--- src/rtl/mem_op_sequencer.sv ---
// Operand-pair read sequencer: streams len word pairs from two memory sectors
// through a 2-entry FIFO, with an independent writeback path to the memory.
//
// state | meaning
// IDLE  | waiting for start
// RUN   | issuing reads k = 0..len-1, throttled by FIFO credit
// DRAIN | all reads issued, waiting for the op_last pair to be accepted
// DONE  | one-cycle done pulse, then back to IDLE
module mem_op_sequencer (
    input  logic        clock,
    input  logic        reset_n,
    input  logic        start,
    input  logic [3:0]  cfg_sector_a,
    input  logic [3:0]  cfg_sector_b,
    input  logic [4:0]  cfg_len,
    output logic        busy,
    output logic        done,
    output logic        err,
    output logic [3:0]  read_sector_selector_1,
    output logic [3:0]  read_sector_selector_2,
    output logic [3:0]  read_add_1,
    output logic [3:0]  read_add_2,
    input  logic [15:0] read_data_1,
    input  logic [15:0] read_data_2,
    output logic        op_valid,
    input  logic        op_ready,
    output logic [15:0] op_a,
    output logic [15:0] op_b,
    output logic        op_last,
    input  logic        wb_valid,
    output logic        wb_ready,
    input  logic [3:0]  wb_sector,
    input  logic [3:0]  wb_addr,
    input  logic [15:0] wb_data,
    output logic        write_enable,
    output logic [3:0]  sector_write_select,
    output logic [3:0]  write_address,
    output logic [15:0] data_write
);

    typedef enum logic [1:0] {IDLE, RUN, DRAIN, DONE} state_t;

    localparam logic [3:0] ROM_SECTOR = 4'hF;

    state_t      state_q, state_d;
    logic [3:0]  sec_a_q, sec_b_q;
    logic [4:0]  len_q;
    logic [4:0]  k_q;
    logic        inflight_q, inflight_last_q;
    logic [3:0]  rd_sec1_q, rd_sec2_q, rd_add_q;
    logic [15:0] fifo_a [2];
    logic [15:0] fifo_b [2];
    logic        fifo_last [2];
    logic        rd_ptr_q, wr_ptr_q;
    logic [1:0]  count_q;

    logic len_ok, start_accept, credit_ok, issue, issue_last;
    logic head_fifo, pop, fifo_pop, fifo_push;
    logic hazard, wb_accept, wb_rom, err_set;

    assign len_ok       = (cfg_len != 5'd0) && (cfg_len <= 5'd16);
    assign start_accept = (state_q == IDLE) && start;
    assign credit_ok    = (({1'b0, inflight_q} + count_q) < 2'd2);
    assign issue        = (state_q == RUN) && credit_ok;
    assign issue_last   = issue && (k_q == (len_q - 5'd1));
    assign head_fifo    = (count_q != 2'd0);
    assign pop          = op_valid && op_ready;
    assign fifo_pop     = pop && head_fifo;
    // Returning data bypasses straight to the outputs when the FIFO is empty
    // and is only stored if it is not consumed in its arrival cycle.
    assign fifo_push    = inflight_q && !(pop && !head_fifo);

    // Read-first: a read hitting the pending writeback location issues, the write waits a cycle.
    assign hazard    = issue && wb_valid && (k_q[3:0] == wb_addr) &&
                       ((sec_a_q == wb_sector) || (sec_b_q == wb_sector));
    assign wb_accept = wb_valid && wb_ready;
    assign wb_rom    = wb_accept && (wb_sector == ROM_SECTOR);
    assign err_set   = (start_accept && !len_ok) || wb_rom;

    always_ff @(posedge clock or negedge reset_n) begin
        if (!reset_n) state_q <= IDLE;
        else          state_q <= state_d;
    end

    always_comb begin
        state_d = state_q;
        case (state_q)
            IDLE:    if (start) state_d = len_ok ? RUN : DONE;
            RUN:     if (issue_last) state_d = DRAIN;
            DRAIN:   if (pop && op_last) state_d = DONE;
            DONE:    state_d = IDLE;
            default: state_d = IDLE;
        endcase
    end

    always_comb begin
        busy     = (state_q != IDLE);
        done     = (state_q == DONE);
        op_valid = head_fifo || inflight_q;
        op_a     = '0;
        op_b     = '0;
        op_last  = 1'b0;
        if (head_fifo) begin
            op_a    = fifo_a[rd_ptr_q];
            op_b    = fifo_b[rd_ptr_q];
            op_last = fifo_last[rd_ptr_q];
        end else if (inflight_q) begin
            op_a    = read_data_1;
            op_b    = read_data_2;
            op_last = inflight_last_q;
        end
        read_sector_selector_1 = issue ? sec_a_q : rd_sec1_q;
        read_sector_selector_2 = issue ? sec_b_q : rd_sec2_q;
        read_add_1             = issue ? k_q[3:0] : rd_add_q;
        read_add_2             = issue ? k_q[3:0] : rd_add_q;
        wb_ready            = reset_n && !hazard;
        write_enable        = wb_accept && !wb_rom;
        sector_write_select = write_enable ? wb_sector : 4'd0;
        write_address       = write_enable ? wb_addr : 4'd0;
        data_write          = write_enable ? wb_data : 16'd0;
    end

    always_ff @(posedge clock or negedge reset_n) begin
        if (!reset_n) begin
            sec_a_q         <= '0;
            sec_b_q         <= '0;
            len_q           <= '0;
            k_q             <= '0;
            inflight_q      <= 1'b0;
            inflight_last_q <= 1'b0;
            rd_sec1_q       <= '0;
            rd_sec2_q       <= '0;
            rd_add_q        <= '0;
            rd_ptr_q        <= 1'b0;
            wr_ptr_q        <= 1'b0;
            count_q         <= '0;
            err             <= 1'b0;
        end else begin
            if (start_accept && len_ok) begin
                sec_a_q <= cfg_sector_a;
                sec_b_q <= cfg_sector_b;
                len_q   <= cfg_len;
                k_q     <= '0;
            end else if (issue) begin
                k_q <= k_q + 5'd1;
            end
            inflight_q      <= issue;
            inflight_last_q <= issue_last;
            if (issue) begin
                rd_sec1_q <= sec_a_q;
                rd_sec2_q <= sec_b_q;
                rd_add_q  <= k_q[3:0];
            end
            if (fifo_push) wr_ptr_q <= ~wr_ptr_q;
            if (fifo_pop)  rd_ptr_q <= ~rd_ptr_q;
            count_q <= count_q + {1'b0, fifo_push} - {1'b0, fifo_pop};
            if (err_set)
                err <= 1'b1;
            else if (start_accept && len_ok)
                err <= 1'b0;
        end
    end

    always_ff @(posedge clock) begin
        if (fifo_push) begin
            fifo_a[wr_ptr_q]    <= read_data_1;
            fifo_b[wr_ptr_q]    <= read_data_2;
            fifo_last[wr_ptr_q] <= inflight_last_q;
        end
    end

endmodule
--- config.mk ---
export PLATFORM = ihp-sg13g2
export DESIGN_NAME = mem_op_sequencer
export DESIGN_NICKNAME = d
export VERILOG_FILES = /design/src/rtl/mem_op_sequencer.sv
export SDC_FILE = /design/constraint.sdc
export NUM_CORES = 1
export LEC_CHECK = 0
export ABC_AREA = 1
export ABC_CLOCK_PERIOD_IN_PS = 2000
export BUFFER_PORTS_ARGS = -buffer_cell sg13g2_buf_1
export CAP_MARGIN = 20
export CORE_UTILIZATION = 30
export CTS_BUF_LIST = sg13g2_buf_4
export CTS_CLUSTER_DIAMETER = 150
export CTS_CLUSTER_SIZE = 8
export DETAILED_ROUTE_END_ITERATION = 6
export PLACE_DENSITY = 0.56
export SLEW_MARGIN = 0
export SYNTH_ARGS = -nofsm -noshare
export SYNTH_HDL_FRONTEND = slang
export SYNTH_SLANG_ARGS = --single-unit
--- constraint.sdc ---
create_clock -name clock -period 2 [get_ports clock]
set_input_delay 0.3 -clock clock [delete_from_list [all_inputs] [get_ports clock]]
set_output_delay 0.3 -clock clock [all_outputs]
set_load 0.03 [all_outputs]
==> results of run 1 <==
cells in the final DEF (no fill, tap or decap), drive strengths merged, types with 2 or more instances in the layout:
master / synthesis / layout
mux2: 16 / 16
o21ai: 113 / 113
nand3: 42 / 42
nand2: 107 / 107
nor3: 31 / 31
buf: 45 / 232
inv: 82 / 89
dfrbpq: 105 / 105
nand4: 2 / 2
nand2b: 66 / 66
tiehi: 1 / 66
a21oi: 3 / 3
nor2b: 4 / 4
xnor2: 13 / 13
nor2: 19 / 19
xor2: 8 / 8
cell type report:
cell class                      instances  area (um2)
Inverter                               82         450
Fill cell                            2215       21200
Tie cell                               66         479
Sequential cell                       105        5150
Clock buffer                           17         247
Clock inverter                          7        38.1
Multi-Input combinational cell        429        4120
Timing Repair Buffer                  215        1650
metal layers:
| metal | up-vias | GRT usage |
|---|---|---|
| Metal1 | 2636 | - |
| Metal2 | 1985 | 0.131 |
| Metal3 | 31 | 0.102 |
| Metal4 | 0 | 0 |
| Metal5 | - | 0 |
worst max-delay path by stage:
stage / from / endpoint / cells past startpoint
after floorplan: inflight_q$_DFF_PN0_ / read_add_2[1] / 8
after global placement: wb_sector[3] / sector_write_select[1] / 10
after detailed placement: wb_sector[3] / sector_write_select[0] / 10
after CTS: inflight_q$_DFF_PN0_ / read_sector_selector_1[2] / 6
after global routing: count_q[0]$_DFF_PN0_ / read_add_2[3] / 8
final: count_q[0]$_DFF_PN0_ / data_write[12] / 10
logic make-up (layout without fill, tap and decap cells):
kind of cell	after synthesis	in the layout	share of synthesized area
AOI/OAI and AO/OA	118	118	0.105
xor gates and xnor gates	21	21	0.0299
buffers and inverters	127	321	0.0916
DFF	105	105	0.504
muxes	16	16	0.0285
other	1	66	0.000711
and+or+nand+nor	274	274	0.240
cell usage after synthesis, drive strengths merged:
| library cell | n | area share |
|---|---|---|
| nand4 | 2 | 0.0021 |
| nand2b | 66 | 0.059 |
| nand2 | 107 | 0.078 |
| a21oi | 3 | 0.0027 |
| nor3 | 31 | 0.042 |
| o21ai | 113 | 0.10 |
| mux2 | 16 | 0.028 |
| inv | 82 | 0.044 |
| nor2b | 4 | 0.0036 |
| xor2 | 8 | 0.011 |
| nand3b | 1 | 0.0012 |
| a22oi | 1 | 0.0011 |
| nor2 | 19 | 0.015 |
| xnor2 | 13 | 0.018 |
| tiehi | 1 | 0.00071 |
| dfrbpq | 105 | 0.50 |
| nor4 | 1 | 0.0011 |
| nand3 | 42 | 0.037 |
| and2 | 1 | 0.00089 |
| a21o | 1 | 0.0012 |
| buf | 45 | 0.047 |
tightest hold or removal path: stages:
cell and delay (ns):
buf_1 0.05, inv_1 0.04, o21ai_1 0.06
per-stage QoR:
stage          utilization  power, W  instance area (um2)  setup slack [ns]  hold slack (ns)
2_1_floorplan            -   0.00719                10700             0.506            0.265
4_1_cts              0.363   0.00900                12100            0.0369            0.145
5_1_grt              0.363   0.00951                12100           0.00334            0.123
3_5_place_dp         0.354   0.00819                11800             0.210            0.279
6_report             0.363   0.00889                12100             0.206            0.174
3_3_place_gp         0.354   0.00816                11800             0.242            0.275
sequential cells by signal (all words and copies together) (netlist names), 4 cells and up:
name	count
rd_add_q	4
k_q	5
fifo_a	32
sec_b_q	4
rd_sec1_q	4
sec_a_q	4
rd_sec2_q	4
len_q	5
fifo_b	32
power breakdown:
part | switching, W | internal [W] | total (W)
registers | 0.000357 | 0.00417 | 0.00453
clock network | 0.000468 | 0.000322 | 0.000792
logic | 0.00224 | 0.00133 | 0.00356
timing repair:
| item | in CTS | in global routing |
|---|---|---|
| resized for setup | 0 | 5 |
| pin swaps | 0 | 1 |
| setup buffers | 1 | 1 |
| setup endpoints to repair | 18 | 15 |
==> run metrics, run 1 <==
status=finished with violations; violated checks=max-fanout violations; Skew-Pair Late Insertion Delay=0.31 ns; routed wl Metal3=9910 um; synthesis-to-finish area growth=18.8%; RSZ-0062 raised after global routing=false; cell mode on critical path=nand2_2; number of distinct library cells after synthesis=29; Hold Path Stages=3; Metal4 routed WL=91 um; initial antenna violation count=0; clock root buffer=buf_4; DRC viols=0; Die Y-Extent=219 um; Pwr Density=733 nW/um2; measured slew at the worst slew-check pin=0.286 ns; Crit path max-delay family=simple AND/OR/NAND/NOR gates; Metal2 WL=10,300 um; final weighted congestion in routability-driven placement=0.602; ANT cells=0; reg2reg start=count_q[0]$_DFF_PN0_; RR Endpoint=fifo_a[0][10]$_DFFE_PP_; placed cells=895; CP Cell Sequence=nand2_2, nand2_2, nand3_1, nor3_2, nand2_2, nand3_1, buf_4, buf_8, nor3_2, buf_1; tap cells=0; Setup CP Type=register to output pin; relative slew slack=0.886; maximum vdd drop=21,500 uV; CTS buffer count=17; share of layout cells above drive strength 1=0.0717; R2R Setup Slk=0.71 ns; Total Routing Usage GR=0.0574; Initial Utilization=0.306; CP startpoint kind=register; min-delay src=cfg_len[2]; YS warnings=1; H-tree Lvls=4; sequential share of the synthesized area=0.504; chip width=219 um; Post-CTS Hold Fix Bufs=0; max-fanout violation count=1; # Max-Cap Violations=0; final setup vio count=0; leakage power=1360 nW; Layout Cells excl Fill=921; CP bufs+invs=3; max-slew violations=0; Crit. End Element=output pin; Tmin final=1.79 ns; Critical Path Slowest Stage Cell=dfrbpq_1; uppermost routed layer=Metal4; Mean Syn Cell Area=15.4 um2; CTS tree=done; first-pass GRT wire length=31,700 um; Post-Synthesis Cell Area=10,200 um2; Worst Path Required=1.70 ns; WL per Instance=22.1 um; I/O Pins=153; routed vias=4,652; Reg clk slew, reported paths=0.06 ns; drt via density=5.05; FP Rows=48; Die ar.=48,100 um2; Crit path largest cell delay=0.26 ns; Hold Path Sink=len_q[2]$_DFFE_PN0P_; nets@finish=990; vias in the first global route=5,095; antenna-violating nets left=0; final hold vios=0; setup TNS=0 ns; Hold Crit Class=input port to register; Tcrit/Tclk final=0.897; # clock sinks=105; IO buf count=152; drt pass-1 iters=4; core area=33,400 um2; Post-Route WL=20,300 um; largest net degree at the start of global routing=17; DRT iter0 DRCs=137; Setup Skew=0.0103 ns; highest clock rate=557 MHz; CP max FO=8; FF+latch count, synth=105; FF-to-FF path depth=7; Syn Inst Count=662; Remaining Overflow, GRT=0; hpwl dp=16,200 um; CTS max path bufs=2; Critical Path AT=1.49 ns
(Power assumes the default switching activity.)
==> run 2: changes to the inputs <==
--- a/config.mk
+++ b/config.mk
@@ -5,7 +5,7 @@
 export SDC_FILE = /design/constraint.sdc
 export NUM_CORES = 1
 export LEC_CHECK = 0
-export ABC_AREA = 1
+export ABC_AREA = 0
 export ABC_CLOCK_PERIOD_IN_PS = 2000
 export BUFFER_PORTS_ARGS = -buffer_cell sg13g2_buf_1
 export CAP_MARGIN = 20
==> constraint.sdc (replaced) <==
create_clock -name clock -period 2 [get_ports clock]
set_input_delay 0.4 -clock clock [delete_from_list [all_inputs] [get_ports clock]]
set_output_delay 0.4 -clock clock [all_outputs]
set_load 0.03 [all_outputs]
==> run metrics, run 2 <==
H-tree Lvls=4 (unchanged); Reg clk slew, reported paths=0.05 ns (about the same); share of layout cells above drive strength 1=0.0721 (+0.000399); final hold vios=0 (unchanged); Mean Syn Cell Area=19.6 um2 (+27%); I/O Pins=153 (unchanged); Initial Utilization=0.304 (-0.00166); R2R Setup Slk=0.03 ns (-0.68 ns); number of distinct library cells after synthesis=28 (-3.4%); core area=31,800 um2 (-4.6%); CTS max path bufs=2 (unchanged); FF-to-FF path depth=24 (+17); clock root buffer=buf_4; ANT cells=0 (unchanged); FF+latch count, synth=105 (unchanged); # clock sinks=105 (unchanged); most frequent cells in the layout=buf_1, dfrbpq_1, mux2_1; Post-Route WL=19,700 um (-3.3%); DRT iter0 DRCs=149 (+8.8%); commonest non-fill, non-tap cell in the layout=buf_1; routed vias=4,112 (-12%); status=finished with violations; max-fanout violation count=1 (unchanged); drt via density=5.20 (+2.9%); Yosys top cell area share=0.532 (+0.0274); Remaining Overflow, GRT=0 (unchanged); max-slew violations=0 (unchanged); Critical Path AT=2.17 ns (+0.68 ns); Skew-Pair Late Insertion Delay=0.31 ns (about the same); IO buf count=152 (unchanged); Layout Cells excl Fill=791 (-14%); Tmin final=1.97 ns (+0.180 ns); Setup Skew=0.00620 ns (-0.00405 ns); min-delay src=cfg_sector_b[2]; YS warnings=1 (unchanged); FP Rows=47 (-2.1%); leakage power=1300 nW (-4.8%); Largest regs=fifo_a x32, fifo_b x32; count leader, synth=dfrbpq_1; initial antenna violation count=0 (unchanged); CP max FO=8 (unchanged); Syn Inst Count=493 (-26%); DRC viols=0 (unchanged); Pwr Density=811 nW/um2 (+11%); Die Y-Extent=215 um (-2.2%); Synth Flop Type=dfrbpq_1; top post-synthesis cells by count=dfrbpq_1, mux2_1, o21ai_1, nand3_1, a21oi_1; hpwl dp=15,100 um (-6.9%); vias in the first global route=4,423 (-13%); nets@finish=860 (-13%); tap cells=0 (unchanged); CTS tree=done; # Max-Cap Violations=0 (unchanged); drt pass-1 iters=4 (unchanged); highest clock rate=507 MHz (-9.1%); CTS buffer count=17 (unchanged); WL per Instance=24.9 um (+13%); Setup CP Type=register to register; Hold Path Sink=sec_b_q[2]$_DFFE_PN0P_; first-pass GRT wire length=29,200 um (-7.9%); top post-synthesis cells by area=dfrbpq_1, mux2_1, o21ai_1; Total Routing Usage GR=0.0562 (-0.00118); chip width=215 um (-2.2%); measured slew at the worst slew-check pin=0.265 ns (-0.0214 ns); Hold Crit Class=input port to register; antenna-violating nets left=0 (unchanged); final weighted congestion in routability-driven placement=0.624 (+3.6%); Tot Pwr=0.00967 W (+8.8%); Tcrit/Tclk final=0.987 (+0.0898); Post-Synthesis Cell Area=9670 um2 (-5.2%); relative slew slack=0.894 (+0.00852); Die ar.=46,000 um2 (-4.3%); violated checks=max-fanout violations; Hold Path Stages=2 (-1); Worst Path Required=2.20 ns (+0.50 ns); Post-CTS Hold Fix Bufs=0 (unchanged); placed cells=727 (-19%); final setup vio count=0 (unchanged); RSZ-0062 raised after global routing=true; largest net degree at the start of global routing=17 (unchanged); maximum vdd drop=6230 uV (-71%); RR Endpoint=count_q[1]$_DFF_PN0_; synthesis-to-finish area growth=23.2%; sequential share of the synthesized area=0.532 (+0.0274); CP startpoint kind=register; Crit. End Element=register; reg2reg start=inflight_q$_DFF_PN0_; area leader, netlist=dfrbpq_1
run 2: cell types whose count changed in the layout (fill, tap and decap cells not counted), sizes merged, moves of 63 or more:
cell / previous run / this run
inv: 89 / 19
mux2: 16 / 91
nand2: 107 / 4
nand2b: 66 / 3
o21ai: 113 / 41
run 2: what timing repair did:
item | CTS | global route
setup endpoints to repair | 23 | 65
pin swaps | 2 | 5
resized for setup | 4 | 34
setup buffers | 1 | 39
run 2: cell type report:
type / count / area (um2)
Sequential cell: 105 / 5150
Clock buffer: 17 / 247
Fill cell: 2014 / 19900
Tie cell: 66 / 479
Timing Repair Buffer: 251 / 1940
Multi-Input combinational cell: 333 / 4000
Inverter: 12 / 65.3
Clock inverter: 7 / 38.1
run 2: cell families (layout without fill, tap and decap cells):
family / count (synthesis) / count (layout) / share of synthesized area
AOI/OAI and AO/OA: 85 / 85 / 0.0823
xor gates and xnor gates: 24 / 24 / 0.0360
buffers and inverters: 54 / 287 / 0.0538
DFF: 105 / 105 / 0.532
muxes: 91 / 91 / 0.171
other: 1 / 66 / 0.000750
and+or+nand+nor: 133 / 133 / 0.125
run 2: worst max-delay path by stage:
stage	from	endpoint	slack (ns)	cells past startpoint
after floorplan	count_q[0]$_DFF_PN0_	read_add_2[3]	0.32	7
after global placement	wb_sector[2]	data_write[5]	0.22	9
after detailed placement	wb_sector[2]	data_write[5]	0.21	9
after CTS	count_q[0]$_DFF_PN0_	data_write[5]	0.02	8
after global routing	inflight_q$_DFF_PN0_	count_q[1]$_DFF_PN0_	-0.14	24
final	inflight_q$_DFF_PN0_	count_q[1]$_DFF_PN0_	0.03	24
run 2: where the power goes:
part	switching, W	internal, W	total, W
logic	0.00234	0.00190	0.00424
registers	0.000366	0.00429	0.00465
clock network	0.000457	0.000322	0.000780
total	0.00316	0.00651	0.00967
run 2: per-stage QoR:
stage | setup WS [ns] | cell area [um2] | utilization | hold slack [ns] | TNS (ns)
floorplan | 0.324 | 10100 | - | 0.271 | 0
global placement | 0.224 | 11200 | 0.353 | 0.283 | 0
detailed placement | 0.209 | 11200 | 0.353 | 0.286 | 0
CTS | 0.0208 | 11500 | 0.363 | 0.253 | 0
global route | -0.144 | 11900 | 0.375 | 0.229 | -0.297
finish | 0.0264 | 11900 | 0.375 | 0.279 | 0
run 2: critical path: stages, from the launching register on:
cell	delay (ns)
dfrbpq_2	0.23
buf_1	0.08
buf_1	0.06
buf_1	0.08
buf_1	0.07
buf_1	0.07
buf_1	0.07
buf_1	0.07
buf_1	0.06
buf_1	0.06
buf_1	0.06
buf_1	0.07
buf_1	0.06
buf_1	0.06
buf_1	0.07
buf_1	0.08
buf_1	0.08
buf_1	0.08
buf_1	0.08
buf_1	0.07
buf_1	0.07
buf_1	0.07
nand3_1	0.07
o21ai_1	0.05
nor2_1	0.05
run 2: per-layer routing:
metal,vias up,wire [um],global-route usage
Metal5,-,0,0
Metal4,0,220,0
Metal3,32,9360,0.0997
Metal2,1783,10100,0.128
Metal1,2297,-,-
==> run 3: changes to the inputs <==
--- a/config.mk
+++ b/config.mk
@@ -6,15 +6,15 @@
 export NUM_CORES = 1
 export LEC_CHECK = 0
 export ABC_AREA = 0
-export ABC_CLOCK_PERIOD_IN_PS = 2000
+export ABC_CLOCK_PERIOD_IN_PS = 1800
 export BUFFER_PORTS_ARGS = -buffer_cell sg13g2_buf_1
 export CAP_MARGIN = 20
-export CORE_UTILIZATION = 30
+export CORE_UTILIZATION = 50
 export CTS_BUF_LIST = sg13g2_buf_4
 export CTS_CLUSTER_DIAMETER = 150
 export CTS_CLUSTER_SIZE = 8
 export DETAILED_ROUTE_END_ITERATION = 6
-export PLACE_DENSITY = 0.56
+export PLACE_DENSITY = 0.86
 export SLEW_MARGIN = 0
 export SYNTH_ARGS = -nofsm -noshare
 export SYNTH_HDL_FRONTEND = slang
==> constraint.sdc (replaced) <==
create_clock -name clock -period 1.8 [get_ports clock]
set_input_delay 0.36 -clock clock [delete_from_list [all_inputs] [get_ports clock]]
set_output_delay 0.36 -clock clock [all_outputs]
set_load 0.03 [all_outputs]
==> run metrics, run 3 (synthesized netlist as in run 2, its figures left out) <==
status=finished with violations; violated checks=max-fanout violations; Remaining Overflow, GRT=0 (unchanged); DRT iter0 DRCs=190 (+28%); CTS buffer count=17 (unchanged); Die ar.=30,300 um2 (-34%); hpwl dp=14,900 um (-1.4%); Largest regs=fifo_a x32, fifo_b x32; final hold vios=0 (unchanged); RR Endpoint=fifo_a[1][5]$_DFFE_PP_; drt pass-1 iters=4 (unchanged); Setup Skew=0.00858 ns (+0.00238 ns); Metal3 GRT Util=0.129 (+0.0298); I/O Pins=153 (unchanged); DRC viols=0 (unchanged); Critical Path AT=1.41 ns (-0.76 ns); CTS tree=done; Hold Path Stages=2 (unchanged); initial antenna violation count=0 (unchanged); maximum vdd drop=11,700 uV (+87%); max-slew violations=0 (unchanged); Setup CP Type=register to output pin; core area=18,900 um2 (-41%); Initial Utilization=0.512 (+0.208); share of layout cells above drive strength 1=0.117 (+0.0454); leakage power=519 nW (-60%); CP Cell Sequence=xnor2_1, nand3_1, nor4_2, a21oi_2, buf_4, and2_1, buf_2; antenna-violating nets left=0 (unchanged); Die Y-Extent=174 um (-19%); Tcrit/Tclk final=0.982; Tmin final=1.77 ns; FP Rows=36 (-23%); min-delay src=cfg_sector_a[3]; # clock sinks=105 (unchanged); grt peak-use layer=Metal2; H-tree Lvls=4 (unchanged); vias in the first global route=4,320 (-2.3%); CP startpoint kind=register; commonest non-fill, non-tap cell in the layout=buf_1; Crit. End Element=output pin; largest net degree at the start of global routing=17 (unchanged); highest clock rate=566 MHz; Fill cells=894 (-56%); tap cells=0 (unchanged); Post-CTS Hold Fix Bufs=0 (unchanged); Hold Crit Class=input port to register; nets@finish=827 (-3.8%); reg2reg start=count_q[0]$_DFF_PN0_; routed vias=4,216 (+2.5%); CP max FO=8 (unchanged); FF-to-FF path depth=7 (-71%); Metal2 usage=0.202 (+0.0741); clock root buffer=buf_4; Pwr Density=903 nW/um2 (+11%); synthesis-to-finish area growth=23.2% (about the same); RSZ-0062 raised after global routing=true; IO buf count=152 (unchanged); Hold Path Sink=sec_a_q[3]$_DFFE_PN0P_; Core Util, Final=0.631 (+0.256); first-pass GRT wire length=28,500 um (-2.4%); WL per Instance=25.2 um (+1.5%); chip width=174 um (-19%); Metal4 GRT Util=0.000597 (+0.000597); Post-Route WL=19,100 um (-2.7%); Critical Path Slowest Stage Cell=dfrbpq_2; CTS max path bufs=2 (unchanged); R2R Setup Slk=0.36 ns (+0.33 ns); worst hold slack=0.253 ns (-0.0262 ns); most frequent cells in the layout=buf_1, dfrbpq_1, mux2_1; Reg clk slew, reported paths=0.05 ns (about the same); drt via density=5.56 (+7.0%); final setup vio count=0 (unchanged); ANT cells=0 (unchanged); # Max-Cap Violations=0 (unchanged); measured slew at the worst slew-check pin=0.466 ns (+0.202 ns); Crit path largest cell delay=0.22 ns (about the same); Worst Path Required=1.44 ns (-0.76 ns); relative slew slack=0.814 (-0.0804); Total Routing Usage GR=0.0809 (+0.0246); final weighted congestion in routability-driven placement=0.618 (-0.93%); max-fanout violation count=1 (unchanged); Skew-Pair Late Insertion Delay=0.29 ns (-0.02 ns)
-- run 3: repair_timing --
action,4_1_cts,5_1_grt
pin swaps,2,8
setup endpoints to repair,51,50
gates resized for setup,15,66
setup buffers,2,8
hold endpoints to repair,0,0
-- run 3: area by class of cell --
| type | count | area, um2 | area share |
|---|---|---|---|
| tie cells | 66 | 479 | 0.0402 |
| repair buffers | 218 | 1920 | 0.161 |
| multi-input cells | 333 | 4010 | 0.337 |
| clock inverters | 7 | 38.1 | 0.00320 |
| inverters | 12 | 67.1 | 0.00563 |
| flip-flops and latches | 105 | 5150 | 0.433 |
| clock buffers | 17 | 247 | 0.0207 |
-- run 3: worst max path at each step --
stage                               startpoint                      to  slack [ns]  cells after the start
after floorplan           count_q[0]$_DFF_PN0_           read_add_2[3]        0.16                      7
after CTS                   k_q[0]$_DFFE_PN0P_          data_write[10]       0.008                      7
final                       k_q[0]$_DFFE_PN0P_           data_write[4]        0.03                      7
after detailed placement            wb_addr[2]          data_write[14]        0.11                      8
after global placement              wb_addr[0]          data_write[10]        0.17                      8
after global routing        k_q[0]$_DFFE_PN0P_  sector_write_select[3]       -0.08                      7
-- run 3: worst max-delay path: cells and delay by family (launching register included) --
kind,cells,cell delay (ns)
compound gates,1,0.15
buf+inv,2,0.24
simple gates,3,0.40
xor+xnor,1,0.10
flops,1,0.22
-- run 3: metrics by stage --
stage                     std cells  total power [W]  TNS [ns]  cell area, um2  worst slack, ns
after floorplan                 558          0.00859         0           10100            0.164
after global placement          724          0.00961         0           11300            0.167
after detailed placement        724          0.00979         0           11300            0.114
after CTS                       750           0.0107         0           11600          0.00766
after global routing            758           0.0113     -1.21           11900          -0.0761
final                           758           0.0108         0           11900           0.0324
-- run 3: where the power goes --
| part | total, W | switching, W | internal, W |
|---|---|---|---|
| clock | 0.000851 | 0.000493 | 0.000358 |
| combinational | 0.00472 | 0.00258 | 0.00213 |
| sequential | 0.00520 | 0.000430 | 0.00477 |
-- run 3: layer usage --
metal | up-vias | routed length (um) | share of wire
Metal4 | 0 | 561 | 0.029
Metal1 | 2238 | - | -
Metal2 | 1875 | 10100 | 0.53
Metal3 | 103 | 8500 | 0.44
Metal5 | - | 0 | 0
